==> config.mk <==
export PLATFORM = asap7
export DESIGN_NAME = irq_sequencer_flat
export DESIGN_NICKNAME = d
export VERILOG_FILES = /design/src/rtl/irq_pkg.sv /design/src/rtl/irq_sequencer_if.sv /design/src/rtl/irq_prio_enc.sv /design/src/rtl/irq_sequencer.sv /design/src/flat_wrapper.sv
export SDC_FILE = /design/constraint.sdc
export NUM_CORES = 1
export LEC_CHECK = 0
export BUFFER_PORTS_ARGS = -buffer_cell BUFx4_ASAP7_75t_R
export CELL_PAD_IN_SITES_DETAIL_PLACEMENT = 2
export CELL_PAD_IN_SITES_GLOBAL_PLACEMENT = 2
export CORE_MARGIN = 1
export CORE_UTILIZATION = 30
export CORNER = TC
export DETAILED_ROUTE_END_ITERATION = 8
export GPL_TIMING_DRIVEN = 0
export PLACE_DENSITY = 0.86
export SYNTH_ARGS = -nofsm -noshare
export SYNTH_HDL_FRONTEND = slang
export SYNTH_SLANG_ARGS = --single-unit
==> constraint.sdc <==
# times in ps, capacitances in fF
create_clock -name i_clk -period 240 [get_ports i_clk]
set_input_delay 12 -clock i_clk [delete_from_list [all_inputs] [get_ports i_clk]]
set_output_delay 12 -clock i_clk [all_outputs]
set_load 5 [all_outputs]
==> src/rtl/irq_pkg.sv <==
// Shared constants for the interrupt sequencer: FSM encoding, config bit
// positions, default vector layout and the vector address helper.
package irq_pkg;

    typedef logic [8:0] pc_t;

    localparam logic [2:0] StIdle    = 3'd0;
    localparam logic [2:0] StFlush   = 3'd1;
    localparam logic [2:0] StVector  = 3'd2;
    localparam logic [2:0] StService = 3'd3;
    localparam logic [2:0] StReturn  = 3'd4;

    localparam int unsigned GieBit = 15;

    localparam pc_t DefVecBase   = 9'h1C0;
    localparam pc_t DefVecStride = 9'h008;

    // Vector PC wraps modulo 512 like the fetch PC.
    function automatic pc_t vec_addr(input pc_t base, input pc_t stride, input logic [2:0] id);
        pc_t w_id_ext;
        w_id_ext = {6'd0, id};
        return base + stride * w_id_ext;
    endfunction

endpackage

==> src/rtl/irq_sequencer_if.sv <==
// Pipeline-facing signal bundle of the interrupt sequencer. The master side
// is the core/pipeline, the slave side is the sequencer itself.
interface irq_sequencer_if #(
    parameter int unsigned NUM_SRC = 4
);
    logic [NUM_SRC-1:0] irq_in;
    logic               cfg_we;
    logic               ack_we;
    logic [15:0]        cfg_wdata;
    logic               reti;
    logic [8:0]         pc_in;
    logic               flush_reg;
    logic               flush_ex;
    logic               flush_mem;
    logic               pc_load;
    logic [8:0]         pc_target;
    logic [8:0]         epc;
    logic               irq_active;
    logic [2:0]         irq_id;
    logic [NUM_SRC-1:0] pending;

    modport master (
        output irq_in, cfg_we, ack_we, cfg_wdata, reti, pc_in,
        input  flush_reg, flush_ex, flush_mem, pc_load, pc_target, epc,
               irq_active, irq_id, pending
    );

    modport slave (
        input  irq_in, cfg_we, ack_we, cfg_wdata, reti, pc_in,
        output flush_reg, flush_ex, flush_mem, pc_load, pc_target, epc,
               irq_active, irq_id, pending
    );

endinterface

==> src/rtl/irq_prio_enc.sv <==
// Fixed-priority encoder: returns the lowest-index set request and a valid flag.
module irq_prio_enc #(
    parameter int unsigned NUM_SRC = 4
) (
    input  logic [NUM_SRC-1:0] i_req,
    output logic [2:0]         o_idx,
    output logic               o_valid
);

    // Scan high to low so the lowest set index is the last assignment.
    always_comb begin
        o_idx   = 3'd0;
        o_valid = 1'b0;
        for (int i = NUM_SRC - 1; i >= 0; i--) begin
            if (i_req[i]) begin
                o_idx   = 3'(i);
                o_valid = 1'b1;
            end
        end
    end

endmodule

==> src/rtl/irq_sequencer.sv <==
// Interrupt sequencer for the 5-stage core: edge-latched pending requests,
// fixed-priority acceptance, pipeline drain, vector redirect and RETI return.
module irq_sequencer
    import irq_pkg::*;
#(
    parameter int unsigned NUM_SRC      = 4,
    parameter int unsigned DRAIN_CYCLES = 3,
    parameter pc_t         VEC_BASE     = DefVecBase,
    parameter pc_t         VEC_STRIDE   = DefVecStride
) (
    input logic            i_clk,
    input logic            i_reset,
    irq_sequencer_if.slave io_bus
);

    localparam logic [2:0] DrainLoad = 3'(DRAIN_CYCLES - 1);

    logic [2:0]         r_state;
    logic [2:0]         w_state_d;
    logic [2:0]         r_cnt;
    logic [NUM_SRC-1:0] r_prev;
    logic [NUM_SRC-1:0] r_pending;
    logic [NUM_SRC-1:0] r_en_mask;
    logic               r_gie;
    pc_t                r_epc;
    logic [2:0]         r_id;

    logic [NUM_SRC-1:0] w_rise;
    logic [NUM_SRC-1:0] w_clr;
    logic [NUM_SRC-1:0] w_pending_d;
    logic [2:0]         w_win_idx;
    logic               w_win_valid;
    logic               w_accept;
    logic               w_unused_wdata;

    assign w_unused_wdata = ^io_bus.cfg_wdata[14:NUM_SRC];

    // Only enabled sources latch; a held level produces a single edge.
    assign w_rise      = io_bus.irq_in & ~r_prev & r_en_mask;
    assign w_clr       = io_bus.ack_we ? io_bus.cfg_wdata[NUM_SRC-1:0] : '0;
    assign w_pending_d = (r_pending & ~w_clr) | w_rise;

    irq_prio_enc #(
        .NUM_SRC(NUM_SRC)
    ) u_prio_enc (
        .i_req  (r_pending),
        .o_idx  (w_win_idx),
        .o_valid(w_win_valid)
    );

    always_comb begin
        w_state_d = r_state;
        w_accept  = 1'b0;
        case (r_state)
            StIdle: begin
                if (r_gie && w_win_valid) begin
                    w_state_d = StFlush;
                    w_accept  = 1'b1;
                end
            end
            StFlush:   if (r_cnt == 3'd0) w_state_d = StVector;
            StVector:  w_state_d = StService;
            StService: if (io_bus.reti) w_state_d = StReturn;
            StReturn:  w_state_d = StIdle;
            default:   w_state_d = StIdle;
        endcase
    end

    always_ff @(posedge i_clk) begin
        if (i_reset) begin
            r_state   <= StIdle;
            r_cnt     <= 3'd0;
            r_prev    <= '0;
            r_pending <= '0;
            r_en_mask <= '0;
            r_gie     <= 1'b0;
            r_epc     <= '0;
            r_id      <= 3'd0;
        end else begin
            r_state   <= w_state_d;
            r_prev    <= io_bus.irq_in;
            r_pending <= w_pending_d;
            if (io_bus.cfg_we) begin
                r_gie     <= io_bus.cfg_wdata[GieBit];
                r_en_mask <= io_bus.cfg_wdata[NUM_SRC-1:0];
            end
            if (w_accept) begin
                r_epc <= io_bus.pc_in;
                r_id  <= w_win_idx;
                r_cnt <= DrainLoad;
            end else if (r_state == StFlush && r_cnt != 3'd0) begin
                r_cnt <= r_cnt - 3'd1;
            end
        end
    end

    logic w_flush;
    assign w_flush = (r_state == StFlush) || (r_state == StVector);

    always_comb begin
        io_bus.flush_reg  = w_flush;
        io_bus.flush_ex   = w_flush;
        io_bus.flush_mem  = w_flush;
        io_bus.pc_load    = (r_state == StVector) || (r_state == StReturn);
        io_bus.pc_target  = '0;
        if (r_state == StVector) io_bus.pc_target = vec_addr(VEC_BASE, VEC_STRIDE, r_id);
        if (r_state == StReturn) io_bus.pc_target = r_epc;
        io_bus.epc        = r_epc;
        io_bus.irq_active = (r_state != StIdle);
        io_bus.irq_id     = r_id;
        io_bus.pending    = r_pending;
    end

endmodule
==> src/flat_wrapper.sv <==
// flat-port wrapper written by rule: the top's interface ports become plain ports
module irq_sequencer_flat import irq_pkg::*;
#(
    parameter int unsigned NUM_SRC      = 4,
    parameter int unsigned DRAIN_CYCLES = 3,
    parameter pc_t         VEC_BASE     = DefVecBase,
    parameter pc_t         VEC_STRIDE   = DefVecStride
)
  (i_clk, i_reset, io_bus_irq_in, io_bus_cfg_we, io_bus_ack_we, io_bus_cfg_wdata, io_bus_reti, io_bus_pc_in, io_bus_flush_reg, io_bus_flush_ex, io_bus_flush_mem, io_bus_pc_load, io_bus_pc_target, io_bus_epc, io_bus_irq_active, io_bus_irq_id, io_bus_pending);
  irq_sequencer_if #(.NUM_SRC(NUM_SRC)) io_bus_i ();
  input logic i_clk;
  input logic i_reset;
  input wire logic [$bits(io_bus_i.irq_in)-1:0] io_bus_irq_in;
  input wire logic [$bits(io_bus_i.cfg_we)-1:0] io_bus_cfg_we;
  input wire logic [$bits(io_bus_i.ack_we)-1:0] io_bus_ack_we;
  input wire logic [$bits(io_bus_i.cfg_wdata)-1:0] io_bus_cfg_wdata;
  input wire logic [$bits(io_bus_i.reti)-1:0] io_bus_reti;
  input wire logic [$bits(io_bus_i.pc_in)-1:0] io_bus_pc_in;
  output wire logic [$bits(io_bus_i.flush_reg)-1:0] io_bus_flush_reg;
  output wire logic [$bits(io_bus_i.flush_ex)-1:0] io_bus_flush_ex;
  output wire logic [$bits(io_bus_i.flush_mem)-1:0] io_bus_flush_mem;
  output wire logic [$bits(io_bus_i.pc_load)-1:0] io_bus_pc_load;
  output wire logic [$bits(io_bus_i.pc_target)-1:0] io_bus_pc_target;
  output wire logic [$bits(io_bus_i.epc)-1:0] io_bus_epc;
  output wire logic [$bits(io_bus_i.irq_active)-1:0] io_bus_irq_active;
  output wire logic [$bits(io_bus_i.irq_id)-1:0] io_bus_irq_id;
  output wire logic [$bits(io_bus_i.pending)-1:0] io_bus_pending;
  assign io_bus_i.irq_in = io_bus_irq_in;
  assign io_bus_i.cfg_we = io_bus_cfg_we;
  assign io_bus_i.ack_we = io_bus_ack_we;
  assign io_bus_i.cfg_wdata = io_bus_cfg_wdata;
  assign io_bus_i.reti = io_bus_reti;
  assign io_bus_i.pc_in = io_bus_pc_in;
  assign io_bus_flush_reg = io_bus_i.flush_reg;
  assign io_bus_flush_ex = io_bus_i.flush_ex;
  assign io_bus_flush_mem = io_bus_i.flush_mem;
  assign io_bus_pc_load = io_bus_i.pc_load;
  assign io_bus_pc_target = io_bus_i.pc_target;
  assign io_bus_epc = io_bus_i.epc;
  assign io_bus_irq_active = io_bus_i.irq_active;
  assign io_bus_irq_id = io_bus_i.irq_id;
  assign io_bus_pending = io_bus_i.pending;
  irq_sequencer #(.NUM_SRC(NUM_SRC), .DRAIN_CYCLES(DRAIN_CYCLES), .VEC_BASE(VEC_BASE), .VEC_STRIDE(VEC_STRIDE)) u_core (.i_clk(i_clk), .i_reset(i_reset), .io_bus(io_bus_i));
endmodule
Yosys cells after proc, flatten, opt, wreduce, memory -nomap -nowiden

Index checks and enable logic that the tools add are counted.

Add/subtract/negate cells: 2
Equality and inequality tests: 7
Muxes and demuxes: 19
Bitwise operators: 6
Reduce and logical (&&, ||, !) cells: 11

Operators with widths:

| cell                  | number |
|---|---|
| $mux W3               | 6 |
| $mux W9               | 2 |
| $and A4 B4 Y4         | 3 |
| $pmux W3 S4           | 1 |
| $add A7 B7 Y8 const A | 1 |
| $not A4 Y4            | 2 |
| $eq A3 B2 Y1 const B  | 2 |
| $logic_not A3 Y1      | 2 |
| $mux W1               | 6 |
| $mux W2               | 3 |
| $reduce_bool A3 Y1    | 2 |
| $mux W4               | 1 |
| $ne A2 B1 Y1 const B  | 2 |
| $or A4 B4 Y4          | 1 |
| $eq A3 B1 Y1 const B  | 1 |
| $eq A3 B3 Y1 const B  | 1 |
| $reduce_and A3 Y1     | 1 |
| $sub A3 B1 Y3 const B | 1 |
| $logic_and A1 B1 Y1   | 2 |
| $logic_or A1 B1 Y1    | 2 |
| $ne A2 B2 Y1 const B  | 1 |
| $reduce_bool A2 Y1    | 1 |
| $reduce_or A2 Y1      | 1 |

Register bits: 31
Input bits: 34
Output and inout bits: 30
Logic and storage cells: 54

Depth between registers and ports, before layout

Gate-level depths: netlist of the first run.

Depth after elaboration: 8
Gate-level depth with buffers: 4
Gate-level depth less buffers: 3

Cells and area by module

Synthesis of the first run repeated with hierarchy kept, for this count alone.

Cell total of the unflattened synthesis: 174
Area, all modules: 21.885 um^2

Modules (own cells, without submodules):

| module        | instances | cells an instance | area each (um^2) | sequential area each (um^2) |
|---|---|---|---|---|
| irq_sequencer | 1         | 166               | 21.214           | 9.040 |
| irq_prio_enc  | 1         | 8                 | 0.671            | 0.000 |

Worst setup path before layout of the first run

No wires, ideal clock.

Kind: reg2out
Start: reg u_core.r_state[1]
End: out io_bus_flush_mem
Arrival time: 196.0 ps
Setup slack: 32.0 ps
Cell stages (with the launch flop): 5
Buffers on the path: 2
Path through: DFFHQNx1 -> BUFx3 -> XOR2x2 -> AND2x2 -> BUFx2

Cells in the longest elaborated chain, start to end: 2
Elaborated cells between the ends (all ways): 3
Those cells by class: eq/ne: 2; reduce/logical: 1

RTL lines:

| element                                      | line                | source |
|---|---|---|
| start: declaration                           | irq_sequencer.sv:18 | `logic [2:0] r_state;` |
| start signal: assignment                     | irq_sequencer.sv:71 | `r_state <= StIdle;` |
| start signal: assignment                     | irq_sequencer.sv:80 | `r_state <= w_state_d;` |
| $eq A3 B1 Y1 or $eq A3 B2 Y1 (tied branches) | irq_sequencer.sv:98 | `assign w_flush = (r_state == StFlush) \|\| (r_state == StVector);` |
| $logic_or A1 B1 Y1 (*)                       | irq_sequencer.sv:98 |  |
| end: declaration                             | flat_wrapper.sv:21  | `output wire logic [$bits(io_bus_i.flush_mem)-1:0] io_bus_flush_mem;` |

Mark *: on every way between the ends. The rest lies on a longest branch, timed or not.

Worst setup path in the final report of the first run

Start: reg u_core.r_state[0]
End: out io_bus_pc_target[2]

Cells in the longest elaborated chain, start to end: 3
Elaborated cells between the ends (all ways): 4
Those cells by class: eq/ne: 2; mux: 2

RTL lines:

| element          | line                 | source |
|---|---|---|
| $eq A3 B2 Y1     | irq_sequencer.sv:106 | `if (r_state == StVector) io_bus.pc_target = vec_addr(VEC_BASE, VEC_STRIDE, r_id);` |
| $mux W9          | irq_sequencer.sv:106 |  |
| $mux W9 (*)      | irq_sequencer.sv:107 | `if (r_state == StReturn) io_bus.pc_target = r_epc;` |
| end: declaration | flat_wrapper.sv:23   | `output wire logic [$bits(io_bus_i.pc_target)-1:0] io_bus_pc_target;` |

Marked as above.

==> metrics, run 1 <==
outcome=complete, but fails checks; failing checks=setup timing; routed wl M3=about 300 µm; vias in the first global route=between 1500 and 2000; ranking of synthesized cells by area=DFFHQNx1 (40%), OA211x2 (7.9%), AND2x2 (5.5%), INVx1 (5.5%), NAND2x1 (4.4%); worst clock skew=around 4.0 ps; unrepaired setup endpoints after global routing=yes; Yosys reg bits=30; root buffer cell=BUFx2; Die Width=approximately 11 µm; Post-synth top cells=DFFHQNx1 (30), INVx1 (28), OA211x2 (15); R2R setup slack=-6 ps; Worst-Margin Slew=81.1 ps; PortBufs=51; crit share post-route=104%; Ports=64; Setup-failing EPs final=21; core area=around 70 µm²; Multi-input gate area=~11 µm²; Worst VDD drop=~0.0063 V; WHS Path Cells=3; share of cells above drive strength 1=a little under three fifths; DR WL/cell=~1.9 µm; placed insts=between 200 and 300; hold_sp=io_bus_irq_in[0]; first-pass GRT wire length=approximately 940 µm; M2 WL=245 µm; largest net degree at the start of global routing=11; Avg Inst Size Synth=about 0.13 µm²; ant diodes=0; Hold Vio Cnt, Final=0; grt ovf=0; CP required=about 230 ps; Synth Warn #=1; highest clock rate=approximately 4.0 GHz; count leader, synth=DFFHQNx1; CP startpoint=u_core.r_state[0]; via count=between 1500 and 2000; max-cap viol count=0; Clock Path Buffers=2; Hold Path End=u_core.r_prev[0]; Filler Cells Inserted=around 480; post-route DRC violation count=0; Initial Utilization=31.0%; Seq/Total Area, Yosys=39.6%; FF-to-FF Start=u_core.r_state[0]; top cell type's share of synthesized area=39.6%; Crit. End Element=output pin; cell taking the most area after synthesis=DFFHQNx1; GP Congestion=0.559; post-route setup slack=-8.99 ps; H-tree depth=2; Synth Cell Area=22.1 µm²; gr usage total=6.69%; Net Count, Synth=205; Crit Path Category=reg -> out; Yosys cell types=28; ratio of total power to cell area=~21000 nW/µm²; Post-DRT Antenna Nets=0; Final Util=45.5%; clock period minus worst slack=around 250 ps; Reg clk slew, reported paths=around 28 ps; Hold WC Path Type=in -> reg; Layout area overhead=47.1%; Top FF cell, synth=DFFHQNx1; non-filler cells, final=~310; first-iteration detailed-routing DRC count=17; die height=around 11 µm; vias per cell=just under 6; Sink Count=30; Initial DRT Pass Iterations=3; P_leak=35.2 nW; Max-slew headroom=74.6%; # nets final=between 200 and 300; Die Area=~110 µm²; CP arrival=around 240 ps; CP max FO=6; row count=31; hpwl dp=426 µm; Synth Instances=roughly 170; WL final=about 600 µm; Worst R2R End=u_core.io_bus.epc[2]; post-synthesis async set-or-reset flop share=0%; worst skew pair latency=50 ps; Worst R2R Path Depth=7; M4 wire length=35 µm; storage element area=just under 9 µm²; CTS tree=built; CP startpoint kind=register; CTS buffer count=5; Slew Limit Fails=0
## cell usage in the layout, fill, tap and decap left out, types with 4 or more instances in the layout
cell	synthesis	final
BUFx4f	0	5
NAND2x1	11	11
DFFHQNx1	30	29
BUFx3	1	6
OA211x2	15	15
BUFx2	8	27
NOR2x1	5	5
BUFx6f	3	16
OA21x2	6	6
OR4x1	9	9
AO32x1	4	4
INVx1	28	26
AND2x2	14	13
AND3x1	9	9
AO21x1	4	4
BUFx4	0	38
## sequential cells by signal, summed over array words and instances (netlist names)
name and cells:
u_core.io_bus.epc 9, u_core.r_cnt 3, u_core.r_gie 1, u_core.r_prev 4
u_core.io_bus.pending 4, u_core.r_en_mask 4, u_core.r_state 3, u_core.io_bus.irq_id 2
## critical path: stages (launching register included)
cell and delay (ps):
DFFHQNx2 69, INVx1 26, OR3x2 50, NOR2x1 18, BUFx6f 22
## final cells by class
| type | instances | area share, % |
|---|---|---|
| tap | 62 | 5.56 |
| tie | 1 | 0.135 |
| timing repair buffer | 74 | 23.7 |
| multi-input combinational | 100 | 34.0 |
| sequential | 30 | 27.0 |
| inverter | 28 | 3.99 |
| buffer | 12 | 4.08 |
| clock buffer | 7 | 1.57 |
## worst max path at each step
stage                          endpoint  slack, ps  cells after the start
global placement    io_bus_pc_target[2]          9                      5
detailed placement  io_bus_pc_target[2]          5                      5
floorplan              io_bus_flush_mem         32                      4
finish              io_bus_pc_target[2]         -9                      4
global route        io_bus_pc_target[2]        -19                      5
CTS                 io_bus_pc_target[2]        -19                      5
## power by group
part	internal [mW]	total (mW)	switching (mW)
Combinational	0.220	0.415	0.195
Clock	0.0294	0.0779	0.0486
Sequential	0.170	0.181	0.0113
## routing by layer
layer	vias to the layer above	global-route usage (%)	part of all wire [%]
M6	0	0	0
M3	74	13.6	49
M2	1012	13.9	41
M5	0	2.20	3.7
M1	746	-	-
M4	28	2.81	5.8
M7	-	0	0
## logic make-up after synthesis
| kind of cell | after synthesis | share of synthesized area (%) |
|---|---|---|
| other cells | 1 | 0.198 |
| simple gates | 63 | 28.4 |
| compound gates | 36 | 20.5 |
| flops | 30 | 39.6 |
| xor+xnor | 1 | 0.726 |
| buf+inv | 40 | 10.6 |
## through the flow
stage | setup TNS (ps) | setup WS [ps] | hold slack [ps] | area [µm²] | total power, mW
floorplan | 0 | 32.0 | 7.69 | 22.1 | 0.410
global placement | 0 | 8.76 | 37.6 | 29.1 | 0.498
detailed placement | 0 | 5.01 | 37.5 | 29.1 | 0.501
CTS | -199 | -18.5 | 2.10 | 31.9 | 0.649
global route | -254 | -18.9 | 1.07 | 32.5 | 0.695
finish | -94.3 | -8.99 | 5.56 | 32.5 | 0.674
## repair_timing
action | CTS | global route
cloned | 0 | 0
setup endpoints to repair | 14 | 13
endpoints found under the hold margin | 13 | 3
setup buffers | 5 | 3
hold buffers | 12 | 3
pin swaps | 3 | 0
resized for setup | 35 | 3
(Power assumes the default switching activity.)
==> run 2, diff against run 1 <==
==> constraint.sdc (replaced) <==
# times in ps, capacitances in fF
create_clock -name i_clk -period 250 [get_ports i_clk]
set_input_delay 12.5 -clock i_clk [delete_from_list [all_inputs] [get_ports i_clk]]
set_output_delay 12.5 -clock i_clk [all_outputs]
set_load 5 [all_outputs]
==> run 2 against run 1 <==
The flow now finishes without violations. Combinational power decreased by 6.3%. Hold slack improved by 0.23 ps. Sequential cell count unchanged. Global-route usage about the same. Non-clock buffer count decreased by 1. Register-to-register slack improved by 21 ps. Worst setup slack improved by 12 ps.
==> metrics, run 2 (synthesis gave the netlist of run 1 again) <==
CP startpoint=u_core.r_state[1]; Buffers & Inverters on Critical Path=3; vias in the first global route=1884; Setup-failing EPs final=0; CTS tree=built; core area=~71 µm²; FF-to-FF Start=u_core.r_state[0]; via count=1833; P_leak=35.0 nW; hpwl dp=approximately 430 µm; CTS buffer count=5; PortBufs=just over 50; Initial Utilization=a little under a third; Worst-Margin Slew=roughly 82 ps; Final Util=45.4%; Clock Path Buffers=2; share of cells above drive strength 1=between 50% and 60%; R2R setup slack=~15 ps; clock period minus worst slack=between 200 and 250 ps; grt ovf=0; vias per cell=between 5 and 6; Die Area=approximately 110 µm²; largest net degree at the start of global routing=11; unrepaired setup endpoints after global routing=yes; crit path capture=io_bus_pc_target[0]; CP max FO=6; Hold WS=5.79 ps; most frequent cells in the layout=BUFx4 (38), DFFHQNx1 (29), BUFx2 (27), INVx1 (25); Initial DRT Pass Iterations=4; gr usage total=~6.7%; first-pass GRT wire length=just over 900 µm; ratio of total power to cell area=about 20000 nW/µm²; highest clock rate=4.04 GHz; Hold Vio Cnt, Final=0; Placed Area=about 29 µm²; max-cap viol count=0; Ports=64; Total Power=roughly 0.64 mW; Hold WC Path Type=in -> reg; max reg flops=9; Worst R2R End=u_core.io_bus.epc[5]; ant diodes=0; GP Congestion=approximately 0.56; die height=about 11 µm; post-route DRC violation count=0; most common cell after layout, fill and taps aside=BUFx4; CP most frequent cell=BUFx6f; DR WL/cell=1.91 µm; CP required=238 ps; # nets final=between 200 and 300; Max-slew headroom=between 70% and 80%; Crit. End Element=output pin; Worst path depth=5; Worst R2R Path Depth=6; outcome=complete, no violations; worst skew pair latency=roughly 50 ps; row count=31; crit-path cells=BUFx6f -> INVx5 -> OR3x2 -> NOR2x1 -> BUFx6f; CP startpoint kind=register; delay of the slowest critical-path stage=approximately 66 ps; crit share post-route=roughly 99%; H-tree depth=2; fin area=about 32 µm²; worst clock skew=4.04 ps; Worst VDD drop=0.00589 V; WL final=approximately 600 µm; Slew Limit Fails=0; crit path max-delay cell type=DFFHQNx1; first-iteration detailed-routing DRC count=22; crit-path leading delay family=flip-flops; Crit Path Category=reg -> out; Layout area overhead=46.6%; root buffer cell=BUFx2; Reg clk slew, reported paths=around 27 ps; Post-DRT Antenna Nets=0; Sink Count=30; Die Width=10.6 µm; CP arrival=roughly 230 ps
-- run 2: where the power goes --
| part | switching (mW) | internal, mW | total [mW] |
|---|---|---|---|
| registers | 0.0125 | 0.163 | 0.175 |
| logic | 0.184 | 0.206 | 0.389 |
| clock network | 0.0463 | 0.0282 | 0.0745 |
-- run 2: worst register-to-register path, stage delays in order, from the launching register on --
cell	delay, ps
DFFHQNx2	77
BUFx6f	28
NAND3x2	18
BUFx3	26
NOR3x2	20
BUFx6f	28
OA211x2	34
-- run 2: per-layer routing --
layer | wire [µm] | GRT usage [%] | vias up
M1 | - | - | 744
M4 | 37 | 3.03 | 29
M2 | 233 | 13.6 | 986
M5 | 25 | 2.43 | 0
M6 | 0 | 0 | 0
M3 | 301 | 13.7 | 74
M7 | 0 | 0 | -
-- run 2: cell type report --
type | count | area [µm²]
Sequential cell | 30 | 8.76
Buffer | 12 | 1.39
Timing Repair Buffer | 73 | 7.54
Fill cell | 465 | 39.0
Clock buffer | 7 | 0.510
Tap cell | 62 | 1.81
Multi-Input combinational cell | 100 | 11.1
Inverter | 28 | 1.31
Tie cell | 1 | 0.0437
-- run 2: worst min path at each step --
stage | start | endpoint | depth (start not counted)
global placement | i_reset | u_core.r_state[0] | 2
CTS | io_bus_cfg_wdata[0] | u_core.r_en_mask[0] | 2
detailed placement | i_reset | u_core.r_state[0] | 2
global route | io_bus_irq_in[0] | u_core.r_prev[0] | 3
finish | io_bus_irq_in[0] | u_core.r_prev[0] | 3
floorplan | i_reset | u_core.r_state[0] | 1
-- run 2: what timing repair did --
item	in CTS	in global routing
endpoints found under the setup margin	13	14
gates resized for setup	35	4
setup buffers	3	4
hold buffers	11	4
endpoints found under the hold margin	12	4
pin swaps	3	1
-- run 2: stage by stage --
| step | setup WS, ps | setup TNS [ps] | std cells |
|---|---|---|---|
| finish | 2.60 | 0 | 313 |
| global route | -9.53 | -65.9 | 313 |
| CTS | -9.01 | -78.0 | 305 |
| detailed placement | 14.5 | 0 | 284 |
| global placement | 18.3 | 0 | 284 |
| floorplan | 41.5 | 0 | 171 |
==> run 3, diff against run 2 <==
--- a/config.mk
+++ b/config.mk
@@ -16,4 +16,6 @@
 export PLACE_DENSITY = 0.86
 export SYNTH_ARGS = -nofsm -noshare
 export SYNTH_HDL_FRONTEND = slang
+export SYNTH_HIERARCHICAL = 1
+export SYNTH_MINIMUM_KEEP_SIZE = 0
 export SYNTH_SLANG_ARGS = --single-unit
==> run 3 against run 2 <==
The flow now finishes with violations (setup timing). Sequential share of layout area is 0.55 points lower. Sequential power is 7% lower. Register-to-register slack worse by 8 ps. Clock skew is 0.49 ps higher. Fmax is 6.2% lower. Die area is 0.81% lower. Synthesized cell count is 1.8% higher. First-iteration DRC count is 100% higher. Via count is 3.8% higher. Clock-buffer cell count is 1 higher.
==> metrics, run 3 <==
# nets final=a little over 300; first-pass GRT wire length=943 µm; Synth Cell Area=21.9 µm²; failing checks=setup timing; WL final=612 µm; share of cells above drive strength 1=57.9%; Hold Vio Cnt, Final=0; Yosys reg bits=31; Final Util=between 40% and 50%; Die Area=~110 µm²; unrepaired setup endpoints after global routing=yes; M4 wire length=38 µm; Initial Utilization=a little under a third; Hold WS=3.79 ps; crit share post-route=105%; XOR/XNOR Fraction of Synth Area=less than 1%; setup TNS=-110 ps; Worst R2R Path Depth=5; Placed Area=between 20 and 30 µm²; clock period minus worst slack=around 260 ps; worst skew pair latency=between 50 and 60 ps; gr usage total=6.76%; non-filler cells, final=around 330; outcome=complete, but fails checks; routed wl M3=approximately 320 µm; Synth Warn #=34; Die Width=around 11 µm; most frequent cells in the layout=BUFx4 (39), BUFx2 (36), DFFHQNx1 (30), INVx1 (24), NAND2x1 (24); GP Congestion=approximately 0.52; ratio of total power to cell area=11000 nW/µm²; Slew Limit Fails=0; largest net degree at the start of global routing=11; Setup-failing EPs final=11; adder-cell share of the synthesized area=0%; Crit Path Category=reg -> out; cell taking the most area after synthesis=DFFHQNx1; fin area=between 30 and 40 µm²; core area=~70 µm²; Net Count, Synth=~210; Max-slew headroom=73.2%; CP max FO=5; most common cell after layout, fill and taps aside=BUFx4; Post-synth top cells=DFFHQNx1 (31), INVx1 (30), NAND2x1 (26); ranking of synthesized cells by area=DFFHQNx1 (41%), NAND2x1 (10%), OA211x2 (9.6%), INVx1 (6.0%), AND2x2 (5.2%); Hold WC Path Type=in -> reg; CP required=around 240 ps; H-tree depth=2; post-route setup slack=-13.6 ps; highest clock rate=between 3 and 4 GHz; post-synthesis async set-or-reset flop share=0%; Yosys cell types=25; Crit. End Element=output pin; first-iteration detailed-routing DRC count=45; top cell type's share of synthesized area=41.3%; vias per cell=between 5 and 6; Initial DRT Pass Iterations=2; Avg Inst Size Synth=0.126 µm²; Reg clk slew, reported paths=~33 ps; Top FF cell, synth=DFFHQNx1; P_leak=between 30 and 40 nW; via count=1902; grt ovf=0; Sink Count=31; Post-DRT Antenna Nets=0; DR WL/cell=1.84 µm; Clock Path Buffers=2; dpl ws=~5.2 ps; Layout area overhead=56.2%; die height=~11 µm; PortBufs=between 50 and 60; Seq/Total Area, Yosys=between 40 and 50%; root buffer cell=BUFx2; Worst VDD drop=~0.0023 V; M2 WL=226 µm; ant diodes=0; CTS buffer count=5; placed insts=approximately 290; Total Power=0.376 mW; worst clock skew=4.53 ps; post-route DRC violation count=0; largest family of logic cells by synthesized area=simple AND/OR/NAND/NOR gates; vias in the first global route=approximately 2000; hpwl dp=about 400 µm; CP arrival=approximately 250 ps; simple-gate share of the synthesized area=between 20% and 30%; Ports=64; row count=31; Synth Instances=roughly 170; max-cap viol count=0; count leader, synth=DFFHQNx1; Compound-Gate Fraction of Synth Area=a little under a fifth; max reg flops=9; Worst-Margin Slew=~86 ps; WHS Path Cells=4; CTS tree=built; Filler Cells Inserted=484; CP startpoint kind=register
[run 3: logic make-up after synthesis]
| group | count (synthesis) |
|---|---|
| and+or+nand+nor | 65 |
| buffers and inverters | 42 |
| AOI/OAI and AO/OA | 34 |
| DFF | 31 |
| xor gates and xnor gates | 1 |
| other | 1 |
[run 3: final timing paths]
path / start / end / slack [ps]
max: u_core/r_state[1] / io_bus_flush_mem / -14
min: i_reset / u_core/r_cnt[1] / 4
max reg2reg: u_core/r_state[0] / u_core/r_cnt[0] / 7
min reg2reg: u_core/r_cnt[2] / u_core/r_cnt[2] / 73
[run 3: worst max-delay path: stages, from the launching register on]
cell and delay [ps]:
DFFHQNx1 72, BUFx6f 31, XOR2x2 37, AND2x4 23
BUFx6f 17, BUFx6f 17
[run 3: cell type report]
| class | count | area, µm² | share of cell area, % |
|---|---|---|---|
| multi-input combinational | 100 | 10.4 | 30.3 |
| sequential | 31 | 9.05 | 26.5 |
| clock buffer | 8 | 1.04 | 3.03 |
| tap | 62 | 1.81 | 5.29 |
| tie | 1 | 0.0437 | 0.128 |
| inverter | 30 | 1.44 | 4.22 |
| buffer | 12 | 1.62 | 4.73 |
| timing repair buffer | 89 | 8.82 | 25.8 |
[run 3: report_power, final]
group | internal (mW) | switching, mW | total [mW]
Combinational | 0.0470 | 0.0365 | 0.0836
Sequential | 0.156 | 0.00624 | 0.162
Clock | 0.0744 | 0.0562 | 0.131
[run 3: routing by layer]
layer	GRT usage, %	part of all wire [%]	up-vias
M1	-	-	764
M2	12.4	37	1032
M3	15.0	53	80
M4	2.67	6.2	26
M5	2.55	3.8	0
M6	0	0	0
M7	0	0	-
[run 3: timing repair]
| action | in CTS | in global routing |
|---|---|---|
| endpoints found under the setup margin | 14 | 20 |
| pin swaps | 6 | 3 |
| setup buffers | 5 | 6 |
| hold buffers | 26 | 0 |
| resized for setup | 35 | 8 |
| endpoints found under the hold margin | 20 | 0 |
